File: config.mk
export PLATFORM = ihp-sg13g2
export DESIGN_NAME = instr_prefetch_unit
export DESIGN_NICKNAME = d
export VERILOG_FILES = /design/src/rtl/bitty_pkg.sv /design/src/rtl/prefetch_fifo.sv /design/src/rtl/instr_prefetch_unit.sv
export SDC_FILE = /design/constraint.sdc
export NUM_CORES = 1
export LEC_CHECK = 0
export ABC_AREA = 1
export BUFFER_PORTS_ARGS = -buffer_cell sg13g2_buf_2
export CORE_ASPECT_RATIO = 0.9
export CORE_MARGIN = 24
export CORE_UTILIZATION = 59
export DETAILED_ROUTE_END_ITERATION = 6
export PLACE_DENSITY_LB_ADDON = 0.2
export SYNTH_ARGS = -nofsm -noshare
export SYNTH_HDL_FRONTEND = slang
export SYNTH_HIERARCHICAL = 1
export SYNTH_SLANG_ARGS = --single-unit
File: constraint.sdc
create_clock -name clk -period 1.5 [get_ports clk]
set_input_delay 0.15 -clock clk [delete_from_list [all_inputs] [get_ports clk]]
set_output_delay 0.15 -clock clk [all_outputs]
set_load 0.01 [all_outputs]
File: src/rtl/bitty_pkg.sv
// -----------------------------------------------------------------------------
// bitty_pkg
//   Shared definitions for the bitty instruction-fetch path.
//   - Default instruction / address widths
//   - Fetch FSM state encoding
//   - FIFO entry layout {pc, instr} at the default widths
// -----------------------------------------------------------------------------
package bitty_pkg;

    localparam int DEF_INSTR_W = 16;
    localparam int DEF_ADDR_W  = 8;

    typedef enum logic [1:0] {
        IDLE    = 2'd0,
        REQ     = 2'd1,
        DISCARD = 2'd2
    } fetch_state_e;

    typedef struct packed {
        logic [DEF_ADDR_W-1:0]  pc;
        logic [DEF_INSTR_W-1:0] instr;
    } fetch_entry_t;

endpackage

File: src/rtl/prefetch_fifo.sv
// -----------------------------------------------------------------------------
// prefetch_fifo
//   Parametrised synchronous FIFO holding prefetched instruction entries.
//   Head data is combinational from storage (valid only while !empty).
//
//   clk    in   rising-edge clock
//   reset  in   synchronous active-low reset
//   push   in   write wdata (ignored when full unless popping in the same cycle)
//   pop    in   remove head (ignored when empty)
//   flush  in   empty the FIFO; wins over push/pop
//   wdata  in   WIDTH  entry to write
//   rdata  out  WIDTH  head entry
//   count  out  occupancy 0..DEPTH
//   full   out  count == DEPTH
//   empty  out  count == 0
// -----------------------------------------------------------------------------
module prefetch_fifo
    import bitty_pkg::*;
#(
    parameter int WIDTH = DEF_ADDR_W + DEF_INSTR_W,
    parameter int DEPTH = 4,
    localparam int PTR_W = $clog2(DEPTH),
    localparam int CNT_W = $clog2(DEPTH + 1)
) (
    input  logic             clk,
    input  logic             reset,
    input  logic             push,
    input  logic             pop,
    input  logic             flush,
    input  logic [WIDTH-1:0] wdata,
    output logic [WIDTH-1:0] rdata,
    output logic [CNT_W-1:0] count,
    output logic             full,
    output logic             empty
);

    logic [WIDTH-1:0] mem [DEPTH];
    logic [PTR_W-1:0] rd_ptr;
    logic [PTR_W-1:0] wr_ptr;
    logic             do_push;
    logic             do_pop;

    assign full    = (count == CNT_W'(DEPTH));
    assign empty   = (count == '0);
    assign do_pop  = pop & ~empty & ~flush;
    // Push into a full FIFO is allowed only when a pop frees the slot this cycle.
    assign do_push = push & (~full | do_pop) & ~flush;
    assign rdata   = mem[rd_ptr];

    always_ff @(posedge clk) begin
        if (!reset) begin
            rd_ptr <= '0;
            wr_ptr <= '0;
            count  <= '0;
        end else if (flush) begin
            rd_ptr <= '0;
            wr_ptr <= '0;
            count  <= '0;
        end else begin
            if (do_push) wr_ptr <= wr_ptr + 1'b1;
            if (do_pop)  rd_ptr <= rd_ptr + 1'b1;
            case ({do_push, do_pop})
                2'b10:   count <= count + 1'b1;
                2'b01:   count <= count - 1'b1;
                default: count <= count;
            endcase
        end
    end

    // Storage needs no reset: entries are only observed while count covers them.
    always_ff @(posedge clk) begin
        if (do_push) mem[wr_ptr] <= wdata;
    end

endmodule

File: src/rtl/instr_prefetch_unit.sv
// -----------------------------------------------------------------------------
// instr_prefetch_unit
//   Fetches sequential instruction words from a request/response memory into a
//   DEPTH-entry prefetch FIFO and presents the FIFO head to the core.
//   A redirect flushes the FIFO, drops any in-flight response and restarts
//   fetch at redirect_pc.
//
//   Optional build macro INSTR_PREFETCH_PERF_EN adds stall_cycles/flush_count.
//
//   clk          in   rising-edge clock
//   reset        in   synchronous active-low reset
//   mem_req      out  memory request, held until mem_valid
//   mem_addr     out  ADDR_W  word address of the request
//   mem_valid    in   response strobe (meaningful while mem_req)
//   mem_rdata    in   INSTR_W response data
//   done         in   core consumed head instruction (pop)
//   instr        out  INSTR_W head instruction, 0 when empty
//   instr_pc     out  ADDR_W  head address, 0 when empty
//   instr_valid  out  FIFO non-empty
//   redirect     in   flush and restart fetch
//   redirect_pc  in   ADDR_W  new fetch address
//   stall_cycles out  32  (perf build) cycles with no valid instruction
//   flush_count  out  16  (perf build) number of redirects
// -----------------------------------------------------------------------------
module instr_prefetch_unit
    import bitty_pkg::*;
#(
    parameter int                INSTR_W  = DEF_INSTR_W,
    parameter int                ADDR_W   = DEF_ADDR_W,
    parameter int                DEPTH    = 4,
    parameter logic [ADDR_W-1:0] RESET_PC = '0
) (
    input  logic               clk,
    input  logic               reset,
    output logic               mem_req,
    output logic [ADDR_W-1:0]  mem_addr,
    input  logic               mem_valid,
    input  logic [INSTR_W-1:0] mem_rdata,
    input  logic               done,
    output logic [INSTR_W-1:0] instr,
    output logic [ADDR_W-1:0]  instr_pc,
    output logic               instr_valid,
    input  logic               redirect,
    input  logic [ADDR_W-1:0]  redirect_pc
`ifdef INSTR_PREFETCH_PERF_EN
    ,
    output logic [31:0]        stall_cycles,
    output logic [15:0]        flush_count
`endif
);

    localparam int ENTRY_W = ADDR_W + INSTR_W;
    localparam int CNT_W   = $clog2(DEPTH + 1);

    fetch_state_e        state, state_n;
    logic [ADDR_W-1:0]   fetch_pc, fetch_pc_n;
    logic [ADDR_W-1:0]   held_addr;
    logic                push, pop;
    logic [ENTRY_W-1:0]  head;
    logic [ADDR_W-1:0]   head_pc;
    logic [INSTR_W-1:0]  head_instr;
    logic [CNT_W-1:0]    count;
    logic                full, empty;
    logic [CNT_W:0]      cnt_after;

    prefetch_fifo #(
        .WIDTH (ENTRY_W),
        .DEPTH (DEPTH)
    ) u_fifo (
        .clk   (clk),
        .reset (reset),
        .push  (push),
        .pop   (pop),
        .flush (redirect),
        .wdata ({fetch_pc, mem_rdata}),
        .rdata (head),
        .count (count),
        .full  (full),
        .empty (empty)
    );

    assign {head_pc, head_instr} = head;
    assign instr_valid = ~empty;
    assign instr       = empty ? '0 : head_instr;
    assign instr_pc    = empty ? '0 : head_pc;

    // Redirect flushes the FIFO, so a same-cycle done must not pop.
    assign pop = done & ~empty & ~redirect;

    // Occupancy after this cycle's push and pop; with no other request
    // outstanding, another request is allowed while this stays below DEPTH.
    assign cnt_after = {1'b0, count} + (CNT_W+1)'(1) - (CNT_W+1)'(pop);

    always_ff @(posedge clk) begin
        if (!reset) begin
            state     <= IDLE;
            fetch_pc  <= RESET_PC;
            held_addr <= RESET_PC;
        end else begin
            state    <= state_n;
            fetch_pc <= fetch_pc_n;
            // Keep presenting the abandoned address until its response drains.
            if (state == REQ && redirect && !mem_valid)
                held_addr <= fetch_pc;
        end
    end

    always_comb begin
        state_n    = state;
        fetch_pc_n = fetch_pc;
        push       = 1'b0;
        mem_req    = 1'b0;
        mem_addr   = fetch_pc;
        unique case (state)
            IDLE: begin
                if (redirect || !full) state_n = REQ;
            end
            REQ: begin
                mem_req = 1'b1;
                if (redirect) begin
                    // A response landing with the redirect completes the
                    // handshake and is simply dropped.
                    state_n = mem_valid ? REQ : DISCARD;
                end else if (mem_valid) begin
                    push       = 1'b1;
                    fetch_pc_n = fetch_pc + 1'b1;
                    state_n    = (cnt_after < (CNT_W+1)'(DEPTH)) ? REQ : IDLE;
                end
            end
            DISCARD: begin
                mem_req  = 1'b1;
                mem_addr = held_addr;
                // Once the stale response arrives the handshake is over, so
                // even a redirect in this cycle can restart fetch directly.
                if (mem_valid) state_n = REQ;
            end
            default: state_n = IDLE;
        endcase
        if (redirect) fetch_pc_n = redirect_pc;
    end

`ifdef INSTR_PREFETCH_PERF_EN
    always_ff @(posedge clk) begin
        if (!reset) begin
            stall_cycles <= '0;
            flush_count  <= '0;
        end else begin
            if (!instr_valid && stall_cycles != '1)
                stall_cycles <= stall_cycles + 1'b1;
            if (redirect && flush_count != '1)
                flush_count <= flush_count + 1'b1;
        end
    end
`endif

endmodule

==> results.md, run 1 <==
* Power share of the sequential group at 49.4%
* Width of the die at just under 200 microns
* Startpoint of the tightest hold check path: mem_rdata[3]
* Final Slew Violations at 0
* Iteration count of the initial detailed-routing pass at 4
* Final weighted congestion in routability-driven placement at 0.532
* Flip-flop and latch count after synthesis at 123
* Relative contribution of the clock network to total power at 45.7%
* Latest clock arrival within the worst-skew pair at 360 ps
* Floorplan die area at 34,200 sq um
* Initial cell density of the core at about three fifths
* Synthesis warning total at 4
* Max transition margin at 90.9%
* Total congestion overflow after global routing at 0
* Total number of H-tree levels at 5
* Max Clock Skew at between 9 and 10 ps
* Sequential-to-total area share from yosys stat at 54.5%
* Number of max-capacitance violations reported at 0
* Commonest cells after routing, fill and taps aside: 165 x nand2_1, 123 x tiehi, 120 x dfrbpq_1
* Clock slew at the register clock pins of the worst setup and hold paths at approximately 20 ps
* HPWL after DPL at 15,200 microns
* Critical Path Sink Type: flip-flop
* CP max stage delay at 180 ps
* Total number of nets in the final design at 1,008
* Net switching power at about 1600 uW
* Final number of setup-violating endpoints at 0
* Wire length of the first global-routing pass at 33,900 microns
* Most common cell after layout, fill and taps aside: nand2_1
* GRT Total Usage at 8.45%
* Peak Freq at 688 MHz
* Hold Violations, Final at 0
* Final worst path period share at 96.9%
* Power density cells at around 670 nW/um^2
* DP Cell Count at 905
* Layout overhead on the synthesized area at 29.8%
* Static power due to leakage at 0.333 uW
* Syn Std Cell Area at 11,100 sq um
* Internal Dissipation at 8070 uW
* Via count of the first global-routing pass at 5,426
* # rows at 33
* Largest net degree at the start of global routing at 17
* Maximum count of clock buffers along a single path at 3
* Fraction of post-synthesis cell area in the top cell type by area at around 54%
* Vias at 5,596
* Per-cell via count in the routed design at 5.70
* Tapcell count at 0
* Switching portion of total power at about 16%
* Standard cell core area at 18,000 sq um
* Ant. Diodes at 0
* Number of non-filler instances in the completed layout at 982
* Worst R2R Start: u_fifo/count[1]
* Transition at the pin with the smallest max-transition slack at 227 ps
* Worst setup path start: u_fifo/count[1]
* Data arrival, critical path at 1670 ps
* Master cell of the clock root buffer: buf_8
* Biggest area consumer among synthesized cells: dfrbpq_1
* Routed wire per std cell at approximately 23 microns
* TritonCTS clock tree: done
* Hold bufs inserted after CTS at 0
* Accumulated negative setup slack at 0 ps
* Overall power after layout at 9630 uW
* Maximum ir drop on the vdd rail at 0.0217 V
* Cell with the biggest individual delay on the critical path: dfrbpq_2
* Number of max-fanout violations in the final report at 1
* Port Buffers at a little over 60
* Fin crit period at 1450 ps
* Count of clock tree sinks at 123
* DRC violations left at 0
* Path type of the worst setup path: flip-flop to flip-flop
* Share of power burned in combinational logic at approximately 4.9%
* Maximum fanout count along the critical path at 6
* Cell variety after synth at 29
* Number of primary I/O pins at 63
* Post-detailed-routing wire length at 22,300 microns
* Fraction of final layout cells sized beyond drive strength 1 at a little under a fifth
* First-iteration detailed-routing DRC count at 386
* Startpoint kind of the worst setup timing path: flip-flop
* Type of the worst min-delay path: input port to flip-flop
* Most used flip-flop cell after synthesis: dfrbpq_1
* Number of antenna violations at the first check in global routing at 0
* Run status: complete, but fails checks
* Num CTS Buffers at just under 50
* Post-detailed-route count of antenna-violating nets at 0
* Height of the die at 178 microns
* Cell Chain, Critical Path: nor2_2 -> nand2_2 -> inv_2 -> inv_2 -> nand2_2 -> nor2_2 -> inv_1 -> nand3_1 -> nand2_2 -> inv_2 -> nand3_1 -> buf_1 -> buf_2 -> buf_2 -> nand2_1 -> o21ai_1
* Worst Path Required at 1720 ps
* Cells taking the most area after synthesis: dfrbpq_1 54%, nand2_1 11%, o21ai_1 9.2%
* Violations in the final reports: max-fanout violations
* Average size of a mapped cell at approximately 16 sq um
* Post-Synthesis Cells at 698
* Unrepaired setup endpoints after global routing: yes
-- through the flow --
step	util, %	area (sq um)	hold slack [ps]	setup slack, ps
final	79.9	14400	24.9	46.8
after global placement	69.2	12400	278	92.8
after floorplan	-	11900	266	118
after detailed placement	69.2	12400	281	-8.60
after CTS	78.3	14100	6.36	2.28
after global routing	79.9	14400	10.2	-115
-- layout make-up --
type                    instances  area, sq um
repair buffers                155         1480
multi-input cells             470         4090
clock buffers                  49         1500
tie cells                     123          893
clock inverters                 5         27.2
flip-flops and latches        123         6030
fillers                       722         3610
inverters                      57          330
-- power by group through the flow --
stage / Sequential (uW) / Clock, uW / Combinational, uW
6_report: 4760 / 4400 / 470
5_1_grt: 4770 / 4590 / 523
4_1_cts: 4760 / 4420 / 445
3_5_place_dp: 4790 / 0 / 436
3_3_place_gp: 4790 / 0 / 421
2_1_floorplan: 4770 / 0 / 331
-- path summary, 6_finish.rpt --
kind / endpoint / slack, ps / cells after the start
min reg2reg: u_fifo/mem[2][14] / 290 / 2
max: u_fifo/mem[0][22] / 50 / 16
max reg2reg: u_fifo/mem[0][22] / 50 / 16
min: u_fifo/mem[2][3] / 20 / 3
-- worst max-delay path, delay by kind of cell, from the launching register on --
family,cells,cell delay (ps)
AND/OR/NAND/NOR,8,600
flip-flops,1,180
buffers and inverters,7,470
AO/OA/AOI/OAI,1,60
-- registers in the layout (all words and copies together) (netlist names), named ones only --
name	flops
u_fifo/wr_ptr	2
u_fifo/rd_ptr	2
state	2
held_addr	8
fetch_pc	8
u_fifo/mem	96
u_fifo/count	3
-- cells in the mapped netlist, types with 3 or more instances --
cell type	instances
a21oi_1	71
a22oi_1	31
buf_1	20
buf_2	9
buf_4	3
buf_8	12
dfrbpq_1	123
inv_1	56
nand2_1	168
nand2_2	4
nand2b_1	3
nand3_1	12
nor2_1	15
nor2_2	4
nor2b_1	31
nor3_1	7
o21ai_1	112
xnor2_1	3
-- cell families (layout without fill, tap and decap cells) --
kind of cell | count (synthesis) | after routing | share of synthesized area (%)
AO/OA/AOI/OAI | 216 | 216 | 18.3
buffers and inverters | 103 | 266 | 8.64
other | 2 | 123 | 0.131
XOR/XNOR | 4 | 4 | 0.525
AND/OR/NAND/NOR | 250 | 250 | 17.9
flip-flops | 123 | 123 | 54.5
-- layer usage --
| metal | part of all wire, % | up-vias | global-route usage (%) | wire length [microns] |
|---|---|---|---|---|
| Metal5 | 0 | - | 0 | 0 |
| Metal4 | 4.9 | 0 | 0.250 | 1100 |
| Metal3 | 43 | 204 | 13.5 | 9580 |
| Metal2 | 52 | 2532 | 20.9 | 11600 |
| Metal1 | - | 2860 | - | - |
-- repair_timing --
action                                  4_1_cts  5_1_grt
cloned                                        0        0
endpoints found under the setup margin       60      112
setup buffers                                 4       19
resized for setup                            23       43
pin swaps                                     3        9
No activity file was read; power rests on OpenSTA's default activity.
==> run 2, diff against run 1 <==
--- a/config.mk
+++ b/config.mk
@@ -5,11 +5,11 @@
 export SDC_FILE = /design/constraint.sdc
 export NUM_CORES = 1
 export LEC_CHECK = 0
-export ABC_AREA = 1
 export BUFFER_PORTS_ARGS = -buffer_cell sg13g2_buf_2
 export CORE_ASPECT_RATIO = 0.9
 export CORE_MARGIN = 24
-export CORE_UTILIZATION = 59
+export CORE_UTILIZATION = 58
+export CTS_CLUSTER_SIZE = 5
 export DETAILED_ROUTE_END_ITERATION = 6
 export PLACE_DENSITY_LB_ADDON = 0.2
 export SYNTH_ARGS = -nofsm -noshare
==> run 2 against run 1 <==
  * The flow still finishes with violations (max-fanout violations)
  * Critical path depth fell by 12
  * Flip-flop and latch count did not move
  * Clock power increased by 0.9%
  * Maximum frequency increased by 0.74%
  * Global-route usage decreased by 0.38 points
  * Cell count decreased by 26%
  * Via count fell by 26%
  * Total power grew 1.9%
  * Register-to-register slack gained 30 ps
  * Sequential share of layout area grew 0.31 points
  * Die area shrank 0.81%
  * Critical path type is now flip-flop to output port
  * Critical endpoint is now instr_pc[5]
==> results.md, run 2 <==
* Maximum fanout count along the critical path at 7 (+1)
* Num CTS Buffers at 49 (unchanged)
* Type of the worst min-delay path: input port to flip-flop
* Fraction of final layout cells sized beyond drive strength 1 at 23.9% (+5.3 points)
* Startpoint of the tightest hold check path: mem_rdata[2]
* Initial cell density of the core at 60.1% (-1.5 points)
* Max transition margin at 89.4% (-1.5 points)
* Peak Freq at 693 MHz (+0.74%)
* First-iteration detailed-routing DRC count at 183 (-53%)
* Count leader, synth: dfrbpq_1
* Height of the die at 177 microns (-0.40%)
* Commonest cells after routing, fill and taps aside: 123 x tiehi, 119 x dfrbpq_1, 80 x mux2_1
* Post-detailed-routing wire length at 20,500 microns (-8.1%)
* Hold-critical path depth at 2 (-1)
* Syn Std Cell Area at 10,800 sq um (-2.8%)
* Minimum hold slack at 16.8 ps (-8.09 ps)
* Post-detailed-route count of antenna-violating nets at 0 (unchanged)
* Synthesis warning total at 4 (unchanged)
* Cells taking the most area after synthesis: dfrbpq_1 56%, mux2_1 13%, mux4_1 8.5%
* Final Slew Violations at 0 (unchanged)
* Accumulated negative setup slack at 0 ps (unchanged)
* Sequential-to-total area share from yosys stat at 56.0% (+1.5 points)
* Standard cell core area at 17,900 sq um (-0.33%)
* Per-cell via count in the routed design at 5.75 (+0.85%)
* Commonest cells in the netlist: 123 x dfrbpq_1, 80 x mux2_1, 28 x nor2b_1, 26 x mux2_2, 24 x mux4_1
* Floorplan die area at 33,900 sq um (-0.81%)
* Reg with most FFs: u_fifo/mem
* Number of primary I/O pins at 63 (unchanged)
* Layout overhead on the synthesized area at 32.6%
* Data arrival, critical path at 1290 ps (-380 ps)
* Critical Path Sink Type: output port
* Power density cells at 688 nW/um^2 (+2.6%)
* Path type of the worst setup path: flip-flop to output port
* Worst-case register-to-register setup slack at 80 ps (+30 ps)
* Worst min-delay path endpoint: u_fifo/mem[2][2]
* Top flop regs: u_fifo/mem x96, fetch_pc x8, held_addr x8
* Hold Violations, Final at 0 (unchanged)
* Fin crit period at 1440 ps (-10.7 ps)
* HPWL after DPL at 13,500 microns (-11%)
* Most used flip-flop cell after synthesis: dfrbpq_1
* Via count of the first global-routing pass at 4,456 (-18%)
* Flip-flop and latch count after synthesis at 123 (unchanged)
* Width of the die at 192 microns (-0.41%)
* Worst R2R Start: u_fifo/count[2]
* Clock slew at the register clock pins of the worst setup and hold paths at 20 ps (about the same)
* Final worst path period share at 96.2% (-0.71 points)
* Number of flip-flops in the largest register at 96 (unchanged)
* GRT Total Usage at 8.07% (-0.38 points)
* TritonCTS clock tree: done
* Biggest area consumer among synthesized cells: dfrbpq_1
* Depth of the most critical reg-to-reg path at 10 (-6)
* Post-Synthesis Cells at 436 (-38%)
* Total congestion overflow after global routing at 0 (unchanged)
* Maximum ir drop on the vdd rail at 0.00512 V (-76%)
* Worst R2R End: u_fifo/mem[2][9]
* DRC violations left at 0 (unchanged)
* Total number of nets in the final design at 748 (-26%)
* Fraction of post-synthesis cell area in the top cell type by area at 56.0% (+1.5 points)
* Vias at 4,155 (-26%)
* Latest clock arrival within the worst-skew pair at 360 ps (about the same)
* Total number of H-tree levels at 5 (unchanged)
* Maximum count of clock buffers along a single path at 3 (unchanged)
* Final number of setup-violating endpoints at 0 (unchanged)
* Final weighted congestion in routability-driven placement at 0.496 (-6.8%)
* Cell variety after synth at 30 (+3.4%)
* Number of max-fanout violations in the final report at 1 (unchanged)
* Master cell of the clock root buffer: buf_8
* Average size of a mapped cell at 24.7 sq um (+56%)
* Max Clock Skew at 8.59 ps (-1.12 ps)
* Number of max-capacitance violations reported at 0 (unchanged)
* Routed wire per std cell at 28.3 microns (+25%)
* Number of antenna violations at the first check in global routing at 0 (unchanged)
* Ant. Diodes at 0 (unchanged)
* Transition at the pin with the smallest max-transition slack at 266 ps (+38.1 ps)
* Violations in the final reports: max-fanout violations
* Fill cell total of the finished layout at 620 (-14%)
* Tapcell count at 0 (unchanged)
* Most common cell after layout, fill and taps aside: tiehi
* Static power due to leakage at 0.358 uW (+7.3%)
* Run status: complete, but fails checks
* Worst Path Required at 1350 ps (-370 ps)
* Wire length of the first global-routing pass at 31,300 microns (-7.8%)
* Iteration count of the initial detailed-routing pass at 4 (unchanged)
* Port Buffers at 62 (unchanged)
* Count of clock tree sinks at 123 (unchanged)
* Startpoint kind of the worst setup timing path: flip-flop
* Largest net degree at the start of global routing at 17 (unchanged)
* # rows at 33 (unchanged)
run 2: how the worst max path moves through the flow:
stage / depth (start not counted) / startpoint / slack (ps) / end
2_1_floorplan: 10 / u_fifo/count[1] / -20 / u_fifo/mem[0][16]
3_3_place_gp: 10 / u_fifo/count[2] / 70 / u_fifo/mem[3][6]
3_5_place_dp: 10 / u_fifo/count[2] / 5 / u_fifo/mem[3][8]
4_1_cts: 10 / u_fifo/count[2] / 10 / u_fifo/mem[0][1]
5_1_grt: 4 / flip-flop / -30 / instr[4]
6_report: 4 / flip-flop / 60 / instr_pc[5]
run 2: cells by family (layout without fill, tap and decap cells):
logic type	count (synthesis)	count (layout)	synth area share (%)
multiplexers	130	130	26.8
flip-flops	123	123	56.0
AND/OR/NAND/NOR	102	102	8.50
AO/OA/AOI/OAI	36	36	3.15
buffers and inverters	33	199	4.01
XOR/XNOR	10	10	1.35
other	2	123	0.135
run 2: power by group:
group | switching (uW) | internal, uW | total [uW]
Clock | 1270 | 3170 | 4440
Combinational | 196 | 396 | 593
Sequential | 83.2 | 4700 | 4780
Total | 1550 | 8260 | 9810
run 2: final cells by class:
class | instances | area (sq um) | share of cell area (%)
clock inverter | 5 | 27.2 | 0.191
sequential | 123 | 6030 | 42.3
inverter | 7 | 43.5 | 0.305
clock buffer | 50 | 1510 | 10.6
multi-input combinational | 278 | 4290 | 30.1
timing repair buffer | 137 | 1460 | 10.2
tie | 123 | 893 | 6.26
run 2: metrics by stage:
step | std cells | util (%) | setup slack (ps) | area [sq um] | total power [uW]
finish | 723 | 79.6 | 57.5 | 14300 | 9810
detailed placement | 645 | 68.7 | 5.37 | 12300 | 5340
global route | 723 | 79.6 | -27.7 | 14300 | 10000
floorplan | 557 | - | -16.1 | 11600 | 5210
global placement | 645 | 68.7 | 73.8 | 12300 | 5330
CTS | 713 | 78.7 | 10.0 | 14100 | 9790
run 2: routing by layer:
layer / global-route usage, % / routed length (microns) / vias up / part of all wire [%]
Metal5: 0 / 0 / - / 0
Metal1: - / - / 2138 / -
Metal3: 12.0 / 8390 / 88 / 41
Metal2: 21.3 / 11500 / 1929 / 56
Metal4: 0 / 547 / 0 / 2.7
run 2: what timing repair did:
| action | 4_1_cts | 5_1_grt |
|---|---|---|
| endpoints found under the hold margin | 14 | 9 |
| setup buffers | 0 | 5 |
| pin swaps | 1 | 4 |
| hold buffers | 13 | 5 |
| resized for setup | 9 | 10 |
| setup endpoints to repair | 29 | 88 |
run 2: critical path, stage by stage (launching register included):
cell	delay, ps
dfrbpq_1	330
buf_1	200
mux4_1	170
nor2b_1	130
buf_2	100
